The PDK used here is IHP SG13G2 with a modified .lib file: the timing, capacitance and power values were changed, while the .lef, .gds and wire RC files are unchanged. All results below are for the modified .lib, and differ from what the original PDK gives.

==> src/rtl/cmos_frame_window.sv <==
// OV7670 capture stage: waits for init, skips settling frames, packs byte pairs to RGB565 and crops to the LCD window.
// Optional build macro CMOS_FRAME_TESTPAT_EN replaces pix_data with 8 vertical colour bars.
`timescale 1ns/1ps
module cmos_frame_window #(
  parameter int SRC_H       = 640,
  parameter int WIN_H       = 480,
  parameter int WIN_V       = 272,
  parameter int H_OFF       = 80,
  parameter int V_OFF       = 104,
  parameter int SKIP_FRAMES = 10
) (
  input  logic        clk,
  input  logic        rst,
  input  logic        init_done,
  input  logic        cmos_vsync,
  input  logic        cmos_href,
  input  logic [7:0]  cmos_data,
  output logic        pix_we,
  output logic [15:0] pix_data,
  output logic        frame_valid,
  output logic [7:0]  frame_cnt,
  output logic        line_err
);

  typedef enum logic [1:0] {IDLE, SKIP, WAIT_VS, ACTIVE} state_t;

  localparam logic [10:0] X_SRC  = 11'(SRC_H);
  localparam logic [10:0] X_LO   = 11'(H_OFF);
  localparam logic [10:0] X_HI   = 11'(H_OFF + WIN_H);
  localparam logic [9:0]  Y_LO   = 10'(V_OFF);
  localparam logic [9:0]  Y_HI   = 10'(V_OFF + WIN_V);
  localparam logic [7:0]  SKIP_N = 8'(SKIP_FRAMES);

  state_t      state, state_nxt;
  logic        s_vs, s_hr, s_vs_d, s_hr_d;
  logic [7:0]  s_d;
  logic        vs_fall, vs_rise, hr_fall;
  logic [7:0]  skip_cnt;
  logic        phase;
  logic [7:0]  hi_byte;
  logic [10:0] x;
  logic [9:0]  y;
  logic        byte_en, in_win;
  logic [15:0] pix_word;

  // NOTE: sequential state uses non-blocking assignments so every register samples pre-edge values.
  always_ff @(posedge clk) begin
    if (rst) begin
      s_vs   <= 1'b0;
      s_hr   <= 1'b0;
      s_d    <= '0;
      s_vs_d <= 1'b0;
      s_hr_d <= 1'b0;
    end else begin
      s_vs   <= cmos_vsync;
      s_hr   <= cmos_href;
      s_d    <= cmos_data;
      s_vs_d <= s_vs;
      s_hr_d <= s_hr;
    end
  end

  assign vs_fall = s_vs_d & ~s_vs;
  assign vs_rise = ~s_vs_d & s_vs;
  assign hr_fall = s_hr_d & ~s_hr;

  // NOTE: state_nxt gets a default before the case so no path leaves it unassigned (no latch).
  always_comb begin
    state_nxt = state;
    unique case (state)
      IDLE:    if (init_done) state_nxt = SKIP;
      SKIP:    if (skip_cnt == SKIP_N) state_nxt = WAIT_VS;
      WAIT_VS: if (vs_fall) state_nxt = ACTIVE;
      ACTIVE:  if (vs_rise) state_nxt = WAIT_VS;
      default: state_nxt = IDLE;
    endcase
    if (!init_done) state_nxt = IDLE;
  end

  always_ff @(posedge clk) begin
    if (rst) state <= IDLE;
    else     state <= state_nxt;
  end

  // Skip counter only lives in SKIP, so leaving it (including via init_done=0) discards progress.
  always_ff @(posedge clk) begin
    if (rst || state != SKIP) skip_cnt <= '0;
    else if (vs_rise)         skip_cnt <= skip_cnt + 8'd1;
  end

  // A rising VSYNC aborts the line immediately, even for a byte already registered.
  assign byte_en = (state == ACTIVE) && s_hr && !vs_rise;
  assign in_win  = (x >= X_LO) && (x < X_HI) && (x < X_SRC) && (y >= Y_LO) && (y < Y_HI);

`ifdef CMOS_FRAME_TESTPAT_EN
  localparam int BAR_W = (WIN_H / 8 > 0) ? WIN_H / 8 : 1;
  logic [10:0] win_x, bar_idx;
  assign win_x   = x - X_LO;
  assign bar_idx = win_x / 11'(BAR_W);
  always_comb begin
    pix_word = 16'h0000;
    case (bar_idx[2:0])
      3'd0: pix_word = 16'hFFFF;
      3'd1: pix_word = 16'hFFE0;
      3'd2: pix_word = 16'h07FF;
      3'd3: pix_word = 16'h07E0;
      3'd4: pix_word = 16'hF81F;
      3'd5: pix_word = 16'hF800;
      3'd6: pix_word = 16'h001F;
      default: pix_word = 16'h0000;
    endcase
  end
`else
  assign pix_word = {hi_byte, s_d};
`endif

  always_ff @(posedge clk) begin
    if (rst) begin
      phase    <= 1'b0;
      hi_byte  <= '0;
      x        <= '0;
      y        <= '0;
      pix_we   <= 1'b0;
      pix_data <= '0;
      line_err <= 1'b0;
    end else begin
      pix_we <= 1'b0;
      if (vs_fall) begin
        // Frame start wins over a coincident HREF fall, so y starts at 0.
        phase    <= 1'b0;
        x        <= '0;
        y        <= '0;
        line_err <= 1'b0;
      end else if (state == ACTIVE) begin
        if (hr_fall) begin
          phase <= 1'b0;
          x     <= '0;
          y     <= y + 10'd1;
          if (phase || x != X_SRC) line_err <= 1'b1;
        end else if (byte_en) begin
          phase <= ~phase;
          if (!phase) begin
            hi_byte <= s_d;
          end else begin
            if (x != X_SRC) x <= x + 11'd1;
            if (in_win) begin
              pix_we   <= 1'b1;
              pix_data <= pix_word;
            end
          end
        end
      end
    end
  end

  always_ff @(posedge clk) begin
    if (rst) begin
      frame_valid <= 1'b0;
      frame_cnt   <= '0;
    end else begin
      frame_valid <= (state_nxt == ACTIVE);
      // Only a frame that delivered every window line counts as completed.
      if (state == ACTIVE && vs_rise && state_nxt == WAIT_VS && y >= Y_HI)
        frame_cnt <= frame_cnt + 8'd1;
    end
  end

endmodule

==> config.mk <==
export PLATFORM = ihp-sg13g2
export DESIGN_NAME = cmos_frame_window
export DESIGN_NICKNAME = d
export VERILOG_FILES = /design/src/rtl/cmos_frame_window.sv
export SDC_FILE = /design/constraint.sdc
export NUM_CORES = 1
export LEC_CHECK = 0
export BUFFER_PORTS_ARGS = -buffer_cell sg13g2_buf_1
export CAP_MARGIN = 0
export CORE_UTILIZATION = 55
export CTS_BUF_LIST = sg13g2_buf_8
export CTS_CLUSTER_DIAMETER = 30
export CTS_CLUSTER_SIZE = 8
export DETAILED_ROUTE_END_ITERATION = 6
export LIB_FILES = /design/modified/sg13g2_stdcell_typ_1p20V_25C.lib
export PLACE_DENSITY = 0.77
export SLEW_MARGIN = 40
export SYNTH_ARGS = -nofsm -noshare
export SYNTH_HDL_FRONTEND = slang
export SYNTH_SLANG_ARGS = --single-unit
==> constraint.sdc <==
create_clock -name clk -period 2 [get_ports clk]
set_input_delay 0.2 -clock clk [delete_from_list [all_inputs] [get_ports clk]]
set_output_delay 0.2 -clock clk [all_outputs]
set_load 0.01 [all_outputs]
==> ihp-sg13g2_excerpts/config.mk <==
# Some lines of ihp-sg13g2/config.mk
# A value set with ?= is a default, which the design's own settings replace.
export DONT_USE_CELLS += \
sg13g2_lgcp_1 \
sg13g2_sighold \
sg13g2_slgcp_1 \
sg13g2_dfrbp_2
export IO_PLACER_V ?= Metal2
export IO_PLACER_H ?= Metal3
export CORE_MARGIN ?= 17.5
export PLACE_DENSITY ?= 0.65
export MIN_ROUTING_LAYER    ?= Metal2
export MAX_ROUTING_LAYER    ?= Metal5
==> ihp-sg13g2_excerpts/tech.lef <==
# Some lines of ihp-sg13g2/lef/sg13g2_tech.lef
LAYER Metal2
  TYPE ROUTING ;
  DIRECTION VERTICAL ;
  PITCH 0.48 ;
  WIDTH 0.20 ;
END Metal2
LAYER Metal3
  TYPE ROUTING ;
  DIRECTION HORIZONTAL ;
  PITCH 0.42 ;
  WIDTH 0.20 ;
END Metal3
LAYER Metal4
  TYPE ROUTING ;
  DIRECTION VERTICAL ;
  PITCH 0.48 ;
  WIDTH 0.20 ;
END Metal4
LAYER Metal5
  TYPE ROUTING ;
  DIRECTION HORIZONTAL ;
  PITCH 0.42 ;
  WIDTH 0.20 ;
END Metal5
# Some lines of ihp-sg13g2/lef/sg13g2_stdcell.lef
SITE CoreSite
  CLASS CORE ;
  SIZE 0.48 BY 3.78 ;
END CoreSite
==> ihp-sg13g2_excerpts/setRC.tcl <==
# Some lines of ihp-sg13g2/setRC.tcl
# Resistance in kohm and capacitance in pF, per um of wire. Final timing uses extracted values instead.
set_layer_rc -layer Metal2 -resistance 2.53519E-03 -capacitance 1.69121E-04
set_layer_rc -layer Metal3 -resistance 1.54329E-03 -capacitance 1.82832E-04
set_layer_rc -layer Metal4 -resistance 6.31424E-04 -capacitance 1.66454E-04
set_layer_rc -layer Metal5 -resistance 6.84051E-04 -capacitance 8.57431E-05
set_wire_rc -signal -resistance 2.07259E-03 -capacitance 1.73072E-04
set_wire_rc -clock -resistance 2.48603E-03 -capacitance 1.44812E-04
==> ihp-sg13g2_excerpts/modified/cells.lib <==
/* Modified .lib (not the original IHP SG13G2 values) */
/* An excerpt, not the whole library; the values are the modified ones that the flow read. It holds,
   for a selection of cell families, the type with the most total area after synthesis of the first
   run. Some cells of the worst setup path after synthesis of the first run are included. Delay
   tables are given for some arcs of that path, cut to the rows and columns near its slews and
   loads. Where several tables fit an arc's edges, the slowest sets its delay; tables that set no
   delay on this path are left out. The other tables are samples, cut to their first index points.
   Other cells, attributes and tables are omitted. */
/* /design/modified/sg13g2_stdcell_typ_1p20V_25C.lib (modified) */
library (sg13g2_stdcell_typ_1p20V_25C) {
  delay_model : table_lookup;
  capacitive_load_unit (1,pf);
  leakage_power_unit : "1pW";
  time_unit : "1ns";
  voltage_unit : "1V";
  input_threshold_pct_fall : 50;
  input_threshold_pct_rise : 50;
  nom_voltage : 1.2;
  output_threshold_pct_fall : 50;
  output_threshold_pct_rise : 50;
  slew_lower_threshold_pct_fall : 20;
  slew_lower_threshold_pct_rise : 20;
  slew_upper_threshold_pct_fall : 80;
  slew_upper_threshold_pct_rise : 80;
  power_lut_template (POWER_7x7ds1) {
    variable_1 : input_transition_time;
    variable_2 : total_output_net_capacitance;
  }
  lu_table_template (TIMING_DELAY_7x7ds1) {
    variable_1 : input_net_transition;
    variable_2 : total_output_net_capacitance;
  }
  power_lut_template (passive_POWER_7x1ds1) {
    variable_1 : input_transition_time;
  }
  cell (sg13g2_a21oi_1) {
    area : 9.072;
    cell_leakage_power : 235.823;
    pin (Y) {
      direction : "output";
      function : "!((A1*A2)+B1)";
      timing () {
        related_pin : "A1";
        timing_sense : negative_unate;
        timing_type : combinational;
        cell_rise (TIMING_DELAY_7x7ds1) {
          index_1 ("0.0186, 0.0966, 0.174");
          index_2 ("0.001, 0.0234, 0.039");
          values ( \
            "0.0877221, 0.334175, 0.502536", \
            "0.135851, 0.394873, 0.564028", \
            "0.162197, 0.445905, 0.617212" \
          );
        }
      }
    }
    pin (A1) {
      direction : "input";
      capacitance : 0.00232072;
      rise_capacitance : 0.00229916;
      fall_capacitance : 0.00234228;
    }
    pin (A2) {
      direction : "input";
      capacitance : 0.00234811;
      rise_capacitance : 0.00238378;
      fall_capacitance : 0.00231243;
    }
    pin (B1) {
      direction : "input";
      capacitance : 0.00221628;
      rise_capacitance : 0.00227058;
      fall_capacitance : 0.002162;
    }
  }
  cell (sg13g2_and2_1) {
    area : 9.072;
    cell_leakage_power : 183.021;
    pin (X) {
      direction : "output";
      function : "(A*B)";
    }
    pin (A) {
      direction : "input";
      capacitance : 0.00292394;
      rise_capacitance : 0.00292603;
      fall_capacitance : 0.00292185;
    }
    pin (B) {
      direction : "input";
      capacitance : 0.00291654;
      rise_capacitance : 0.00297792;
      fall_capacitance : 0.00285515;
    }
  }
  cell (sg13g2_and4_1) {
    area : 14.5152;
    pin (X) {
      direction : "output";
      function : "(A*B*C*D)";
      timing () {
        related_pin : "C";
        timing_sense : positive_unate;
        timing_type : combinational;
        cell_rise (TIMING_DELAY_7x7ds1) {
          index_1 ("0.0186, 0.0966");
          index_2 ("0.001, 0.0234");
          values ( \
            "0.204872, 0.330527", \
            "0.247617, 0.373708" \
          );
        }
      }
    }
    pin (A) {
      direction : "input";
      capacitance : 0.00272524;
      rise_capacitance : 0.00270986;
      fall_capacitance : 0.00274061;
    }
    pin (B) {
      direction : "input";
      capacitance : 0.00287016;
      rise_capacitance : 0.0029098;
      fall_capacitance : 0.00283051;
    }
    pin (C) {
      direction : "input";
      capacitance : 0.00286487;
      rise_capacitance : 0.00291522;
      fall_capacitance : 0.00281452;
    }
    pin (D) {
      direction : "input";
      capacitance : 0.00287402;
      rise_capacitance : 0.00293523;
      fall_capacitance : 0.00281281;
    }
  }
  cell (sg13g2_buf_1) {
    area : 7.2576;
    cell_leakage_power : 135.69;
    pin (X) {
      direction : "output";
      function : "A";
    }
    pin (A) {
      direction : "input";
      capacitance : 0.00181071;
      rise_capacitance : 0.00183418;
      fall_capacitance : 0.00178724;
    }
  }
  cell (sg13g2_buf_16) {
    area : 45.36;
    pin (X) {
      direction : "output";
      function : "A";
      timing () {
        related_pin : "A";
        timing_sense : positive_unate;
        timing_type : combinational;
        cell_rise (TIMING_DELAY_7x7ds1) {
          index_1 ("0.0186, 0.0966");
          index_2 ("0.001, 0.3744, 0.624");
          values ( \
            "0.0749993, 0.174122, 0.233164", \
            "0.125437, 0.22616, 0.285077" \
          );
        }
      }
    }
    pin (A) {
      direction : "input";
      capacitance : 0.0136399;
      rise_capacitance : 0.0138686;
      fall_capacitance : 0.0134112;
    }
  }
  cell (sg13g2_dfrbpq_1) {
    area : 48.9888;
    cell_leakage_power : 745.353;
    pin (Q) {
      direction : "output";
      function : "IQ";
      timing () {
        related_pin : "CLK";
        timing_sense : non_unate;
        timing_type : rising_edge;
        cell_rise (TIMING_DELAY_7x7ds1) {
          index_1 ("0.0186, 0.0966, 0.174");
          index_2 ("0.001, 0.0234");
          values ( \
            "0.165691, 0.234849", \
            "0.205516, 0.275284", \
            "0.232725, 0.302365" \
          );
        }
      }
    }
    pin (CLK) {
      direction : "input";
      capacitance : 0.00312974;
      rise_capacitance : 0.00335537;
      fall_capacitance : 0.0028665;
      internal_power () {
        rise_power (passive_POWER_7x1ds1) {
          index_1 ("0.0186, 0.0966");
          values ( \
            "0.00938978, 0.00906142" \
          );
        }
      }
    }
    pin (D) {
      direction : "input";
      capacitance : 0.00160417;
      rise_capacitance : 0.00159277;
      fall_capacitance : 0.00161558;
    }
    pin (RESET_B) {
      direction : "input";
      capacitance : 0.00574793;
      rise_capacitance : 0.00575915;
      fall_capacitance : 0.00573857;
    }
    ff (IQ,IQN) {
      clear : "RESET_B'";
      clocked_on : "CLK";
      next_state : "D";
    }
  }
  cell (sg13g2_inv_1) {
    area : 5.4432;
    cell_leakage_power : 136.087;
    pin (Y) {
      direction : "output";
      function : "!(A)";
      timing () {
        related_pin : "A";
        timing_sense : negative_unate;
        timing_type : combinational;
        cell_rise (TIMING_DELAY_7x7ds1) {
          index_1 ("0.0186, 0.0966");
          index_2 ("0.001, 0.0234");
          values ( \
            "0.0300245, 0.123949", \
            "0.0581568, 0.185973" \
          );
        }
      }
    }
    pin (A) {
      direction : "input";
      capacitance : 0.00286745;
      rise_capacitance : 0.0029192;
      fall_capacitance : 0.00281571;
    }
  }
  cell (sg13g2_mux2_1) {
    area : 18.144;
    cell_leakage_power : 433.557;
    pin (X) {
      direction : "output";
      function : "(!S*A0)+(S*A1)";
      timing () {
        related_pin : "S";
        timing_sense : negative_unate;
        timing_type : combinational;
        when : "(A0 * !A1)";
        cell_fall (TIMING_DELAY_7x7ds1) {
          index_1 ("0.0186, 0.0966");
          index_2 ("0.001, 0.0234, 0.039");
          values ( \
            "0.166328, 0.245621, 0.288973", \
            "0.20639, 0.285596, 0.329095" \
          );
        }
      }
      internal_power () {
        related_pin : "S";
        rise_power (POWER_7x7ds1) {
          index_1 ("0.0186, 0.0966, 0.174");
          index_2 ("0.001, 0.0234");
          values ( \
            "0.00862293, 0.0089845", \
            "0.00853616, 0.00887939", \
            "0.00850652, 0.00878249" \
          );
        }
      }
    }
    pin (A0) {
      direction : "input";
      capacitance : 0.0025303;
      rise_capacitance : 0.00256894;
      fall_capacitance : 0.00249165;
    }
    pin (A1) {
      direction : "input";
      capacitance : 0.002625;
      rise_capacitance : 0.00266348;
      fall_capacitance : 0.00258651;
    }
    pin (S) {
      direction : "input";
      capacitance : 0.00459578;
      rise_capacitance : 0.0046379;
      fall_capacitance : 0.00455367;
    }
  }
  cell (sg13g2_nand3_1) {
    area : 9.072;
    pin (Y) {
      direction : "output";
      function : "!(A*B*C)";
      timing () {
        related_pin : "C";
        timing_sense : negative_unate;
        timing_type : combinational;
        cell_fall (TIMING_DELAY_7x7ds1) {
          index_1 ("0.0186, 0.0966, 0.174");
          index_2 ("0.001, 0.0234");
          values ( \
            "0.0577226, 0.194438", \
            "0.0837218, 0.226001", \
            "0.100888, 0.252685" \
          );
        }
      }
    }
    pin (A) {
      direction : "input";
      capacitance : 0.00224622;
      rise_capacitance : 0.00227428;
      fall_capacitance : 0.00221816;
    }
    pin (B) {
      direction : "input";
      capacitance : 0.0023474;
      rise_capacitance : 0.00242963;
      fall_capacitance : 0.00226517;
    }
    pin (C) {
      direction : "input";
      capacitance : 0.00232375;
      rise_capacitance : 0.0024182;
      fall_capacitance : 0.00222931;
    }
  }
  cell (sg13g2_nand4_1) {
    area : 10.8864;
    cell_leakage_power : 100.729;
    pin (Y) {
      direction : "output";
      function : "!(A*B*C*D)";
    }
    pin (A) {
      direction : "input";
      capacitance : 0.0022394;
      rise_capacitance : 0.00226393;
      fall_capacitance : 0.00221487;
    }
    pin (B) {
      direction : "input";
      capacitance : 0.00234807;
      rise_capacitance : 0.00242344;
      fall_capacitance : 0.00227268;
    }
    pin (C) {
      direction : "input";
      capacitance : 0.00236267;
      rise_capacitance : 0.00244797;
      fall_capacitance : 0.00227738;
    }
    pin (D) {
      direction : "input";
      capacitance : 0.00233949;
      rise_capacitance : 0.00243459;
      fall_capacitance : 0.00224439;
    }
  }
  cell (sg13g2_nor2b_1) {
    area : 9.072;
    cell_leakage_power : 287.87;
    pin (Y) {
      direction : "output";
      function : "!(A+!B_N)";
      internal_power () {
        related_pin : "B_N";
        rise_power (POWER_7x7ds1) {
          index_1 ("0.0186, 0.0966, 0.174");
          index_2 ("0.001, 0.0234");
          values ( \
            "0.00309975, 0.00321857", \
            "0.00302897, 0.00318106", \
            "0.00300527, 0.00314497" \
          );
        }
      }
    }
    pin (A) {
      direction : "input";
      capacitance : 0.0026019;
      rise_capacitance : 0.00266767;
      fall_capacitance : 0.00253613;
    }
    pin (B_N) {
      direction : "input";
      capacitance : 0.00201668;
      rise_capacitance : 0.00204356;
      fall_capacitance : 0.00198981;
    }
  }
  cell (sg13g2_nor3_2) {
    area : 16.3296;
    pin (Y) {
      direction : "output";
      function : "!(A+B+C)";
      timing () {
        related_pin : "C";
        timing_sense : negative_unate;
        timing_type : combinational;
        cell_rise (TIMING_DELAY_7x7ds1) {
          index_1 ("0.0186, 0.0966, 0.174");
          index_2 ("0.001, 0.0468");
          values ( \
            "0.0773175, 0.423388", \
            "0.116111, 0.472341", \
            "0.139931, 0.523458" \
          );
        }
      }
    }
    pin (A) {
      direction : "input";
      capacitance : 0.00512612;
      rise_capacitance : 0.00506758;
      fall_capacitance : 0.00518467;
    }
    pin (B) {
      direction : "input";
      capacitance : 0.0051191;
      rise_capacitance : 0.00511763;
      fall_capacitance : 0.00512056;
    }
    pin (C) {
      direction : "input";
      capacitance : 0.00495895;
      rise_capacitance : 0.0051114;
      fall_capacitance : 0.00480648;
    }
  }
  cell (sg13g2_o21ai_1) {
    area : 9.072;
    cell_leakage_power : 195.026;
    pin (Y) {
      direction : "output";
      function : "!((A1+A2)*B1)";
      timing () {
        related_pin : "A1";
        timing_sense : negative_unate;
        timing_type : combinational;
        cell_rise (TIMING_DELAY_7x7ds1) {
          index_1 ("0.0186, 0.0966, 0.174");
          index_2 ("0.001, 0.0234, 0.039");
          values ( \
            "0.0681783, 0.2281, 0.337604", \
            "0.0972553, 0.261153, 0.370945", \
            "0.116162, 0.28944, 0.399635" \
          );
        }
      }
    }
    pin (A1) {
      direction : "input";
      capacitance : 0.00350641;
      rise_capacitance : 0.00360275;
      fall_capacitance : 0.00341008;
    }
    pin (A2) {
      direction : "input";
      capacitance : 0.00347422;
      rise_capacitance : 0.00366864;
      fall_capacitance : 0.00327981;
    }
    pin (B1) {
      direction : "input";
      capacitance : 0.00333802;
      rise_capacitance : 0.0034316;
      fall_capacitance : 0.00324443;
    }
  }
  cell (sg13g2_or2_1) {
    area : 9.072;
    cell_leakage_power : 187.279;
    pin (X) {
      direction : "output";
      function : "(A+B)";
      timing () {
        related_pin : "A";
        timing_sense : positive_unate;
        timing_type : combinational;
        cell_rise (TIMING_DELAY_7x7ds1) {
          index_1 ("0.0186, 0.0966");
          index_2 ("0.001, 0.0234, 0.039");
          values ( \
            "0.060876, 0.132128, 0.179036", \
            "0.101013, 0.17283, 0.219795" \
          );
        }
      }
    }
    pin (A) {
      direction : "input";
      capacitance : 0.00281437;
      rise_capacitance : 0.0028036;
      fall_capacitance : 0.00282514;
    }
    pin (B) {
      direction : "input";
      capacitance : 0.00261872;
      rise_capacitance : 0.00267781;
      fall_capacitance : 0.00255961;
    }
  }
  cell (sg13g2_tiehi) {
    area : 7.2576;
    cell_leakage_power : 102.777;
    pin (L_HI) {
      direction : "output";
      function : "1";
    }
  }
  cell (sg13g2_xor2_1) {
    area : 14.5152;
    cell_leakage_power : 262.44;
    pin (X) {
      direction : "output";
      function : "(A^B)";
      timing () {
        related_pin : "A";
        timing_sense : non_unate;
        timing_type : combinational;
        cell_rise (TIMING_DELAY_7x7ds1) {
          index_1 ("0.0186, 0.0966, 0.174");
          index_2 ("0.001, 0.0234");
          values ( \
            "0.0581389, 0.18876", \
            "0.0864662, 0.221529", \
            "0.103801, 0.249114" \
          );
        }
      }
    }
    pin (A) {
      direction : "input";
      capacitance : 0.00614744;
      rise_capacitance : 0.00622061;
      fall_capacitance : 0.00607426;
    }
    pin (B) {
      direction : "input";
      capacitance : 0.0054951;
      rise_capacitance : 0.00558194;
      fall_capacitance : 0.00540826;
    }
  }
}
(results with the modified .lib)
After elaboration in Yosys (flattened, before gate mapping)
Index checks and enable logic that the tools add are counted.
W data, S select, Z words.
{"block": "word_totals", "regBits": 79, "input_bits": 13}
{"block": "classes", "addsub": 4, "order_cmp": 6, "eq_ne": 8, "n_mux": 12, "bitwise": 11, "n_reduce_logical": 24}
{"operator": "$mux W11", "count": 4}
{"operator": "$lt A11 B10 Y1 const B", "count": 2}
{"operator": "$add A8 B1 Y8 const B", "count": 2}
{"operator": "$add A11 B1 Y11 const B", "count": 1}
{"operator": "$ge A11 B7 Y1 const B", "count": 1}
{"operator": "$ne A11 B10 Y1 const B", "count": 1}
{"operator": "$add A10 B1 Y10 const B", "count": 1}
{"operator": "$ge A10 B7 Y1 const B", "count": 1}
{"operator": "$ge A10 B9 Y1 const B", "count": 1}
{"operator": "$lt A10 B9 Y1 const B", "count": 1}
{"operator": "$logic_and A1 B1 Y1", "count": 9}
{"operator": "$eq A2 B2 Y1 const B", "count": 4}
{"operator": "$eq A8 B4 Y1 const B", "count": 1}
{"operator": "$mux W2", "count": 4}
{"operator": "$not A1 Y1", "count": 8}
{"operator": "$pmux W2 S4", "count": 1}
{"operator": "$reduce_and A6 Y1", "count": 1}
{"operator": "$reduce_bool A2 Y1", "count": 3}
{"operator": "$reduce_or A6 Y1", "count": 1}
{"operator": "$reduce_and A5 Y1", "count": 1}
{"operator": "$reduce_and A2 Y1", "count": 2}
{"operator": "$reduce_and A4 Y1", "count": 1}
{"operator": "$and A1 B1 Y1", "count": 3}
{"operator": "$mux W1", "count": 3}
{"operator": "other kinds (7)", "count": 8}

Longest topological paths before layout
Gate-level depths: netlist of the first run.
{"block": "logic_depth", "ltp_word": 8, "ltp_mapped": 8, "mapped_depth_nobuf": 5}

Worst setup path before layout of the first run
OpenSTA, ideal clock, no wires.
{"block": "synth_path", "kind": "register to register", "start": "register state[1]", "end": "register pix_data[10]", "setup_ps": 132, "arrival_time_ps": 1424, "slack_ps": 444, "path_stages_with_launch": 9, "n_path_buf": 3, "path_cell_list": "dfrbpq_1 > and2_1 > buf_8 > and4_1 > nand3_1 > nor3_2 > buf_8 > buf_16 > mux2_1"}
{"block": "synth_between", "elab_chain_cells": 4}
{"element": "start: declaration", "line": "34", "source": "state_t state, state_nxt;"}
{"element": "start signal: assignment", "line": "82", "source": "else state <= state_nxt;"}
{"element": "$eq A2 B2 Y1 *", "line": "92, 134"}
{"element": "$logic_and A1 B1 Y1 (2 in series)", "line": "92", "source": "assign byte_en = (state == ACTIVE) && s_hr && !vs_rise;"}
{"element": "$reduce_and A6 Y1 (no source line) *"}
{"element": "end signal: assignment", "line": "148", "source": "pix_data <= pix_word;"}
{"element": "end: declaration", "line": "19", "source": "output logic [15:0] pix_data,"}
Mark *: on every way between the ends. The rest lies on a longest branch, timed or not.
A chain may end at the register's enable or synchronous reset.

Worst setup path after layout of the first run
{"block": "layout_path", "start": "register state[1]", "end": "register pix_data[8]"}
The elaborated chain is that of the path after synthesis.

The excerpt's cells in the synthesized netlist of the first run
{"cell_type": "dfrbpq_1", "count": 79, "total_area_um2": 3870.1}
{"cell_type": "nor2b_1", "count": 48, "total_area_um2": 435.5}
{"cell_type": "mux2_1", "count": 17, "total_area_um2": 308.4}
{"cell_type": "xor2_1", "count": 19, "total_area_um2": 275.8}
{"cell_type": "nand4_1", "count": 15, "total_area_um2": 163.3}
{"cell_type": "a21oi_1", "count": 17, "total_area_um2": 154.2}
{"cell_type": "nand3_1", "count": 16, "total_area_um2": 145.2}
{"cell_type": "and2_1", "count": 12, "total_area_um2": 108.9}
{"cell_type": "and4_1", "count": 5, "total_area_um2": 72.6}
{"cell_type": "inv_1", "count": 13, "total_area_um2": 70.8}
{"cell_type": "buf_1", "count": 8, "total_area_um2": 58.1}
{"cell_type": "buf_16", "count": 1, "total_area_um2": 45.4}
{"cell_type": "o21ai_1", "count": 5, "total_area_um2": 45.4}
{"cell_type": "or2_1", "count": 2, "total_area_um2": 18.1}
{"cell_type": "nor3_2", "count": 1, "total_area_um2": 16.3}
{"cell_type": "tiehi", "count": 1, "total_area_um2": 7.3}
{"cell_type": "types not in the excerpt (18)", "count": 122, "total_area_um2": 1201.1}
{"cell_type": "all cells", "count": 381, "total_area_um2": 6996.3}

Cell delays on the worst setup path before layout of the first run
OpenSTA, ideal clock, no wires.
{"block": "synth_path_start", "kind": "register to register", "launch_clk_at_ns": 0.0000}
{"cell_type": "dfrbpq_1", "pins": "CLK->Q", "edges": "rise->rise", "in_slew_ns": 0.0000, "output_load_pF": 0.0132, "cell_delay_ns": 0.1939}
{"cell_type": "and2_1", "pins": "B->X", "edges": "rise->rise", "in_slew_ns": 0.0680, "output_load_pF": 0.0070, "cell_delay_ns": 0.1645}
{"cell_type": "buf_8", "pins": "A->X", "edges": "rise->rise", "in_slew_ns": 0.0647, "output_load_pF": 0.0206, "cell_delay_ns": 0.1152}
{"cell_type": "and4_1", "pins": "C->X", "edges": "rise->rise", "in_slew_ns": 0.0348, "output_load_pF": 0.0054, "cell_delay_ns": 0.2384}
{"cell_type": "nand3_1", "pins": "C->Y", "edges": "rise->fall", "in_slew_ns": 0.0732, "output_load_pF": 0.0048, "cell_delay_ns": 0.0998}
{"cell_type": "nor3_2", "pins": "C->Y", "edges": "fall->rise", "in_slew_ns": 0.0738, "output_load_pF": 0.0070, "cell_delay_ns": 0.1508}
{"cell_type": "buf_8", "pins": "A->X", "edges": "rise->rise", "in_slew_ns": 0.1507, "output_load_pF": 0.0463, "cell_delay_ns": 0.1732}
{"cell_type": "buf_16", "pins": "A->X", "edges": "rise->rise", "in_slew_ns": 0.0560, "output_load_pF": 0.0442, "cell_delay_ns": 0.1107}
{"cell_type": "mux2_1", "pins": "S->X", "edges": "rise->fall", "in_slew_ns": 0.0356, "output_load_pF": 0.0016, "cell_delay_ns": 0.1772}
{"block": "synth_path_end", "arrival_time_ns": 1.4238, "required_time_ns": 1.8680, "slack_ns": 0.4442}

(results with the modified .lib)
==> results.toml, run 1 <==
[outcome]
status = "finished with violations"
violations = "max-fanout violations"

[clocking]
htreeDepth = 4
cts_buffer_depth = 2
hold_buffers = 0
clock-root-buffer = "buf_8"
path_clk_slew_ns = 0.04
clock_latency_ns = 0.29
cts_tree = "built"
cts.sinks = 79
cts_made_buffers = 17

[critical_path]
path_class = "reg2reg"
crit_path_start_kind = "flop"
cp_max_fo = 5
worstSetupEndpointType = "flop"
cp.required_ns = 2.17
cp.arrival_ns = 2.04

[routing]
dr_total_vias = 2758
drtAntennaViolNets = 0
metal3WireLength_um = 4050
top_layer = "Metal4"
vias_per_cell = 5.24
wl_per_cell_um = 18.6
metal2Wirelength_um = 5650
drtIter0Drc = 124
drc = 0
dr.pass1.iters = 6
drt_wl_total_um = 9800
wl_metal4_um = 103

[sta]
hold_viol = 0
worstMarginPinSlew_ns = 0.326
period_needed_ns = 1.87
final_max_slew_viol_count = 0
max_freq_mhz = 535
tns_ns = 0
period_share_pct = 93.5
slew_headroom_pct = 87.0
finalClockSkew_ns = 0.00480
drv_fanout = 1
setup_viol = 0
hold_ws_ns = 0.114

[synth]
avgSynthCellArea_sq_um = 18.4
ys_seq_area_share_pct = 55.3
synthCells = 381
ys_warn_count = 1
synthDistinctLibCells = 34
netlist.area_leader.share_pct = 55.3
synthFlopType = "dfrbpq_1"
synth.cell_area_sq_um = 7000
ys_top_cells_by_count = "79 x dfrbpq_1, 48 x nor2b_1, 41 x nor2_1"
post-synth-top-count-cell = "dfrbpq_1"
synth_top_area_cell = "dfrbpq_1"
synth-seq-cells = 79
synthTopCellsByArea = "dfrbpq_1 55%, nor2b_1 6.2%, mux2_1 4.4%, nor2_1 4.3%, xor2_1 3.9%"

[place]
portBuffers = 39
dp_hpwl_um = 7550
gp_routability_congestion = 0.462
placed_area_sq_um = 7810

[finish]
final_area_sq_um = 8240
fillCellCount = 616
nets = 540
area_growth_syn_to_layout_pct = 17.7
regArea_sq_um = 3870
multi_input_area_sq_um = 2840
drive_above_1_share_pct = 5.32
antennaDiodeCount = 0

[floorplanning]
nWellTaps = 0
rows = 29
die_y_um = 148
initial_core_util_pct = 56.8
ios = 40
die-area_sq_um = 21800
core_region_area_sq_um = 12300
die_x_um = 148

[grt]
grtUsageTotal_pct = 6.50
grt_pass1_wl_um = 16400
antenna_found_initial = 0
grt_max_degree = 17
first_global_vias = 2812
grt-ovfl-total = 0

[flow_run]
drv_cap = 0

[hold_path]
holdCritPathClass = "in2reg"

[power_and_ir_drop]
p_total_mw = 2.80
p_leak_nw = 487
pwr_density_cell_nw_per_um2 = 340
ir_worst_vdd_mv = 2.59
## area by class of cell
cell class,instances,share of cell area (%)
Clock buffer,17,4.87
Clock inverter,1,0.0661
Inverter,13,0.859
Multi-Input combinational cell,272,34.5
Sequential cell,79,47.0
Tie cell,79,6.96
Timing Repair Buffer,65,5.73
## critical path: stages, from the launching register on
cell,delay [ns]
dfrbpq_1,0.23
and2_2,0.22
and4_1,0.28
nand3_1,0.12
nor3_2,0.32
buf_1,0.20
buf_1,0.16
mux2_1,0.22
## sequential cells by signal (all words and copies together) (netlist names), 2 cells and up
signal and cells:
frame_cnt 8, hi_byte 8, pix_data 16, s_d 8
skip_cnt 8, state 2, x 11, y 10
## cells by family after synthesis
logic type | synth area share [%]
simple gates | 24.6
flops | 55.3
compound gates | 5.78
buf+inv | 3.97
xor+xnor | 5.81
mux | 4.41
other cells | 0.104
## layer usage
| metal | GRT usage (%) | up-vias |
|---|---|---|
| Metal1 | - | 1544 |
| Metal2 | 17.1 | 1178 |
| Metal3 | 9.77 | 36 |
| Metal4 | 0 | 0 |
| Metal5 | 0 | - |
## repair_timing
item                       in CTS  in global routing
setup buffers                   0                  3
setup endpoints to repair       0                 12
resized for setup               0                  1
## stage by stage
stage / instances / setup slack, ns / utilization [%]
floorplan: 459 / 0.444 / -
global placement: 505 / 0.222 / 63.4
detailed placement: 505 / 0.103 / 63.4
CTS: 523 / 0.0570 / 66.7
global route: 526 / -0.0154 / 66.9
finish: 526 / 0.129 / 66.9
## cells in the final DEF, fill, tap and decap left out, drive strengths merged
cell and count:
buf 82, dfrbpq 79, tiehi 79, nor2b 49, nor2 41, a21oi 23
nand2 19, xor2 19, mux2 17, nand3 16, nand4 15, nand2b 14
inv 14, and2 12, xnor2 9, a21o 7, nor3 7, and4 5
o21ai 5, nand3b 3, nor4 3, and3 3, or2 2, a221oi 2
or3 1
## report_power, final
part           switching (mW)  total, mW  internal [mW]
clock network           0.388      0.907          0.519
logic                  0.0451     0.0618         0.0166
registers             0.00573       1.83           1.82
total                   0.439       2.80           2.36
## final timing paths
kind | slack (ns) | cells after the start | end | startpoint
worst max-delay path | 0.13 | 7 | pix_data[8] | state[1]
worst max register to register | 0.13 | 7 | pix_data[8] | state[1]
worst min register to register | 0.35 | 2 | hi_byte[5] | s_d[5]
worst min-delay path | 0.11 | 2 | s_vs | cmos_vsync
Note: power is estimated with default switching activity, not from simulation.
==> run 2: changes to the inputs <==
Settings changed: CORE_MARGIN set to 25.
(results with the modified .lib)
==> results.toml, run 2 (same netlist as run 1, synthesis figures left out) <==
[critical_path]
path_class = "reg2reg"
reg2reg_slack_ns = 0.17
cp_max_fo = 7
worstSetupEndpointType = "flop"
cp.arrival_ns = 1.99
crit_path_start_kind = "flop"
cp-startpoint = "x[1]"
reg2reg_depth = 7
rr_endpoint = "x[5]"
cp.required_ns = 2.15
rr_startpoint = "x[1]"

[clocking]
clock-root-buffer = "buf_8"
cts.sinks = 79
cts_buffer_depth = 2
cts_tree = "built"
cts_made_buffers = 17
path_clk_slew_ns = 0.04
clock_latency_ns = 0.29
hold_buffers = 0
htreeDepth = 4

[power_and_ir_drop]
power.switching_mw = 0.445
sw_frac_of_total_pct = 15.9
internal_power_mw = 2.36
p_leak_nw = 491
comb_power_share_pct = 2.2
clkPwrFrac_pct = 32.6
pwr_density_cell_nw_per_um2 = 342
ir_worst_vdd_mv = 4.14
seqPwrFrac_pct = 65.2

[sta]
period_share_pct = 91.6
worstMarginPinSlew_ns = 0.406
final_max_slew_viol_count = 0
finalClockSkew_ns = 0.00470
max_freq_mhz = 546
setup_viol = 0
hold_viol = 0
slew_headroom_pct = 83.8
grt_setup_unrepaired = "no"
tns_ns = 0
period_needed_ns = 1.83
drv_fanout = 1

[floorplanning]
nWellTaps = 0
die-area_sq_um = 26500
core_region_area_sq_um = 12300
die_x_um = 163
die_y_um = 163
ios = 40
initial_core_util_pct = 56.8
rows = 29

[finish]
fin_util_pct = 66.6
largest-register = "pix_data"
fillCellCount = 626
antennaDiodeCount = 0
final_cell_mix = "79 x dfrbpq_1, 79 x tiehi, 59 x buf_1"
top_regs = "pix_data (16), x (11), y (10)"
largest_register_ff_count = 16
area_growth_syn_to_layout_pct = 17.2
drive_above_1_share_pct = 5.37
nets = 535

[routing]
dr.pass1.iters = 4
metal3WireLength_um = 4270
metal2Wirelength_um = 6070
wl_metal4_um = 124
dr_total_vias = 2771
drt_wl_total_um = 10500
drtAntennaViolNets = 0
wl_per_cell_um = 20.1
drtIter0Drc = 103
vias_per_cell = 5.32
drc = 0

[hold_path]
holdCritPathClass = "in2reg"
min-delay-start = "cmos_href"
worstHoldEndpoint = "s_hr"
holdPathStages = 2

[outcome]
violations = "max-fanout violations"
status = "finished with violations"

[grt]
antenna_found_initial = 0
grtUsageTotal_pct = 5.77
grt_max_degree = 17
grt_pass1_wl_um = 17300
grt-ovfl-total = 0
first_global_vias = 2906

[flow_run]
drv_cap = 0

[place]
portBuffers = 39
dp_hpwl_um = 8120
gp_routability_congestion = 0.507
-- run 2: changes by cell type in the layout (fill, tap and decap cells not counted) --
cell    before  now
and2_1      11   12
and2_2       1    0
buf_1       65   59
buf_2        0    1
-- run 2: timing repair --
| item | in CTS | in global routing |
|---|---|---|
| hold endpoints to repair | 0 | 0 |
| setup buffers | 0 | 0 |
| setup endpoints to repair | 0 | 1 |
| gates resized for setup | 0 | 1 |
-- run 2: critical path: stages, from the launching register on --
cell and delay [ns]:
dfrbpq_1 0.22, nor3_1 0.26, and3_1 0.28, a221oi_1 0.14
buf_1 0.21, buf_1 0.18, a21o_1 0.27, a21oi_2 0.12
-- run 2: routing by layer --
metal	up-vias	GRT usage [%]	part of all wire, %
Metal5	-	0	0
Metal3	23	8.45	41
Metal2	1206	15.4	58
Metal4	0	0.0689	1.2
Metal1	1542	-	-
-- run 2: area by class of cell --
class	instances	area, sq um	share of cell area (%)
clock buffers	17	401	4.89
tie cells	79	573	6.99
flip-flops and latches	79	3870	47.2
clock inverters	1	5.44	0.0664
inverters	13	70.8	0.863
multi-input cells	272	2840	34.7
repair buffers	60	437	5.33
-- run 2: how the worst max path moves through the flow --
stage,end,cells past startpoint,slack [ns]
finish,x[5],7,0.17
global placement,pix_data[13],6,0.24
detailed placement,x[5],7,0.19
CTS,x[5],7,0.17
floorplan,pix_data[10],8,0.44
global route,x[5],7,0.002
-- run 2: power groups by stage --
stage / sequential, mW / combinational [mW] / clock [mW]
final: 1.83 / 0.0622 / 0.914
after global routing: 1.83 / 0.0727 / 1.01
after CTS: 1.83 / 0.0604 / 0.941
after detailed placement: 1.85 / 0.0598 / 0
after global placement: 1.85 / 0.0584 / 0
after floorplan: 1.85 / 0.0460 / 0
-- run 2: metrics by stage --
step	setup WS [ns]	hold WS, ns	cells	total power, mW	area, sq um
floorplan	0.444	0.325	459	1.89	7560
global placement	0.243	0.346	503	1.91	7790
detailed placement	0.191	0.355	503	1.91	7790
CTS	0.175	0.101	521	2.83	8200
global route	0.00241	0.0933	521	2.91	8200
finish	0.168	0.117	521	2.80	8200
==> run 3: changes to the inputs <==
Settings changed: ABC_AREA set to 1.
(results with the modified .lib)
==> results.toml, run 3 <==
[sta]
setup_ws_ns = 0.432
setup_viol = 0
max_freq_mhz = 638
final_max_slew_viol_count = 0
period_needed_ns = 1.57
period_share_pct = 78.4
hold_viol = 0
slew_headroom_pct = 88.2
drv_fanout = 1
grt_setup_unrepaired = "no"
tns_ns = 0
worstMarginPinSlew_ns = 0.295
finalClockSkew_ns = 0.00365

[routing]
drt_wl_total_um = 11400
drc = 0
vias_per_cell = 4.87
drtAntennaViolNets = 0
dr_total_vias = 3288
wl_metal4_um = 233
drtIter0Drc = 251
metal2Wirelength_um = 6550
dr.pass1.iters = 4
wl_per_cell_um = 16.9
metal3WireLength_um = 4610

[floorplanning]
rows = 30
ios = 40
initial_core_util_pct = 56.9
die-area_sq_um = 27700
nWellTaps = 0
die_x_um = 167
core_region_area_sq_um = 13100
die_y_um = 167

[grt]
grt_pass1_wl_um = 19500
first_global_vias = 3380
grt_max_degree = 17
grtUsageTotal_pct = 5.94
grt-ovfl-total = 0
antenna_found_initial = 0

[outcome]
violations = "max-fanout violations"
status = "finished with violations"

[clocking]
cts_tree = "built"
ctsResizeCount = 0
cts_made_buffers = 17
clock-root-buffer = "buf_8"
postCtsSetupBuffers = 0
cts.sinks = 79
path_clk_slew_ns = 0.04
hold_buffers = 0
clock_latency_ns = 0.29
cts_buffer_depth = 2
htreeDepth = 4

[critical_path]
worstSetupEndpointType = "flop"
crit_path_start_kind = "flop"
cp_max_fo = 7
path_buf_inv = 4
cp_slowest_cell = "dfrbpq_1"
slowest_delay_ns = 0.23
cp.arrival_ns = 1.73
path_class = "reg2reg"
crit_family = "simple AND/OR/NAND/NOR gates"
cp.required_ns = 2.16
cp_cell_sequence = "nand2_2, inv_1, nand3_1, inv_2, nand3b_1, nor2_2, nand2_2, buf_1, nand2b_2, nand3_1, inv_1"

[synth]
synth_compound_area_share_pct = 1.87
netlist.area_leader.share_pct = 51.8
synth-seq-cells = 79
synthMuxAreaShare_pct = 0
synthCells = 539
synth-xor-area-share_pct = 0.778
synthTopCellsByArea = "dfrbpq_1 52%, nand3_1 12%, nand2_1 11%, inv_1 10%, nand2b_1 3.5%"
post-synth-top-count-cell = "inv_1"
synth.cell_area_sq_um = 7470
ys_warn_count = 1
synthFlopType = "dfrbpq_1"
ys_top_cells_by_count = "144 x inv_1, 110 x nand2_1, 97 x nand3_1"
synth_top_area_cell = "dfrbpq_1"
avgSynthCellArea_sq_um = 13.9
ys_seq_area_share_pct = 51.8
synth_simple_gate_area_share_pct = 31.8
synth_comb_area_leader = "simple AND/OR/NAND/NOR gates"
synthDistinctLibCells = 24

[finish]
nets = 689
fillCellCount = 715
final_cell_mix = "145 x inv_1, 110 x nand2_1, 97 x nand3_1"
largest_register_ff_count = 16
mostFrequentLayoutCell = "inv_1"
area_growth_syn_to_layout_pct = 16.0
largest-register = "pix_data"
drive_above_1_share_pct = 6.07
antennaDiodeCount = 0
top_regs = "pix_data (16), x (11), y (10)"

[power_and_ir_drop]
ir_worst_vdd_mv = 5.40
p_leak_nw = 513
pwr_density_cell_nw_per_um2 = 323

[hold_path]
holdCritPathClass = "in2reg"

[place]
pre_cts_slack_ns = 0.449
dp_hpwl_um = 9060
portBuffers = 39
gp_routability_congestion = 0.469

[flow_run]
drv_cap = 0
-- run 3: cell types whose count changed in the layout (fill, tap and decap cells not counted), moves of 9 or more --
| cell | before | now |
|---|---|---|
| o21ai_1 | 5 | 14 |
| and2_1 | 12 | 0 |
| nand2b_2 | 0 | 11 |
| inv_1 | 14 | 145 |
| nor2_1 | 41 | 5 |
| nand2_1 | 19 | 110 |
| xor2_1 | 19 | 1 |
| mux2_1 | 17 | 0 |
| nor2b_1 | 48 | 1 |
| nand3_1 | 16 | 97 |
| nand2b_1 | 14 | 29 |
| a21oi_1 | 17 | 0 |
-- run 3: worst paths after layout --
kind                      from            to  slack (ns)  cells after the start
setup reg to reg      state[1]  pix_data[14]        0.43                     11
setup / recovery      state[1]  pix_data[14]        0.43                     11
hold reg to reg           s_hr        s_hr_d        0.31                      2
hold / removal    cmos_data[0]        s_d[0]        0.08                      3
-- run 3: metrics by stage --
step           cell area (sq um)  total power, mW  cells  hold slack [ns]  utilization (%)
2_1_floorplan               8030             1.89    617            0.280                -
3_3_place_gp                8250             1.90    657            0.286             62.9
3_5_place_dp                8250             1.90    657            0.294             62.9
4_1_cts                     8660             2.82    675           0.0624             66.0
5_1_grt                     8660             2.90    675           0.0641             66.0
6_report                    8660             2.80    675           0.0838             66.0
-- run 3: final cells by class --
type	count	area, sq um	area share [%]
flip-flops and latches	79	3870	44.7
multi-input cells	293	2570	29.7
inverters	150	827	9.55
tie cells	79	573	6.62
repair buffers	56	408	4.71
clock buffers	17	401	4.63
clock inverters	1	5.44	0.0629
-- run 3: tightest hold or removal path: cells and delay by family --
family | cells | cell delay, ns
buf+inv | 2 | 0.11
simple gates | 1 | 0.04
-- run 3: layer usage --
| layer | GRT usage (%) | share of wire, % |
|---|---|---|
| Metal5 | 0 | 0 |
| Metal2 | 15.7 | 58 |
| Metal3 | 8.81 | 40 |
| Metal4 | 0 | 2.0 |
-- run 3: cells by family (layout without fill, tap and decap cells) --
family | after synthesis | in the layout
and+or+nand+nor | 274 | 274
AOI/OAI and AO/OA | 15 | 15
xor gates and xnor gates | 4 | 4
buffers and inverters | 166 | 224
other | 1 | 79
DFF | 79 | 79
-- run 3: power by group --
part	total [mW]	internal, mW	switching, mW
Combinational	0.0567	0.0110	0.0456
Clock	0.915	0.519	0.395
Sequential	1.83	1.82	0.00370
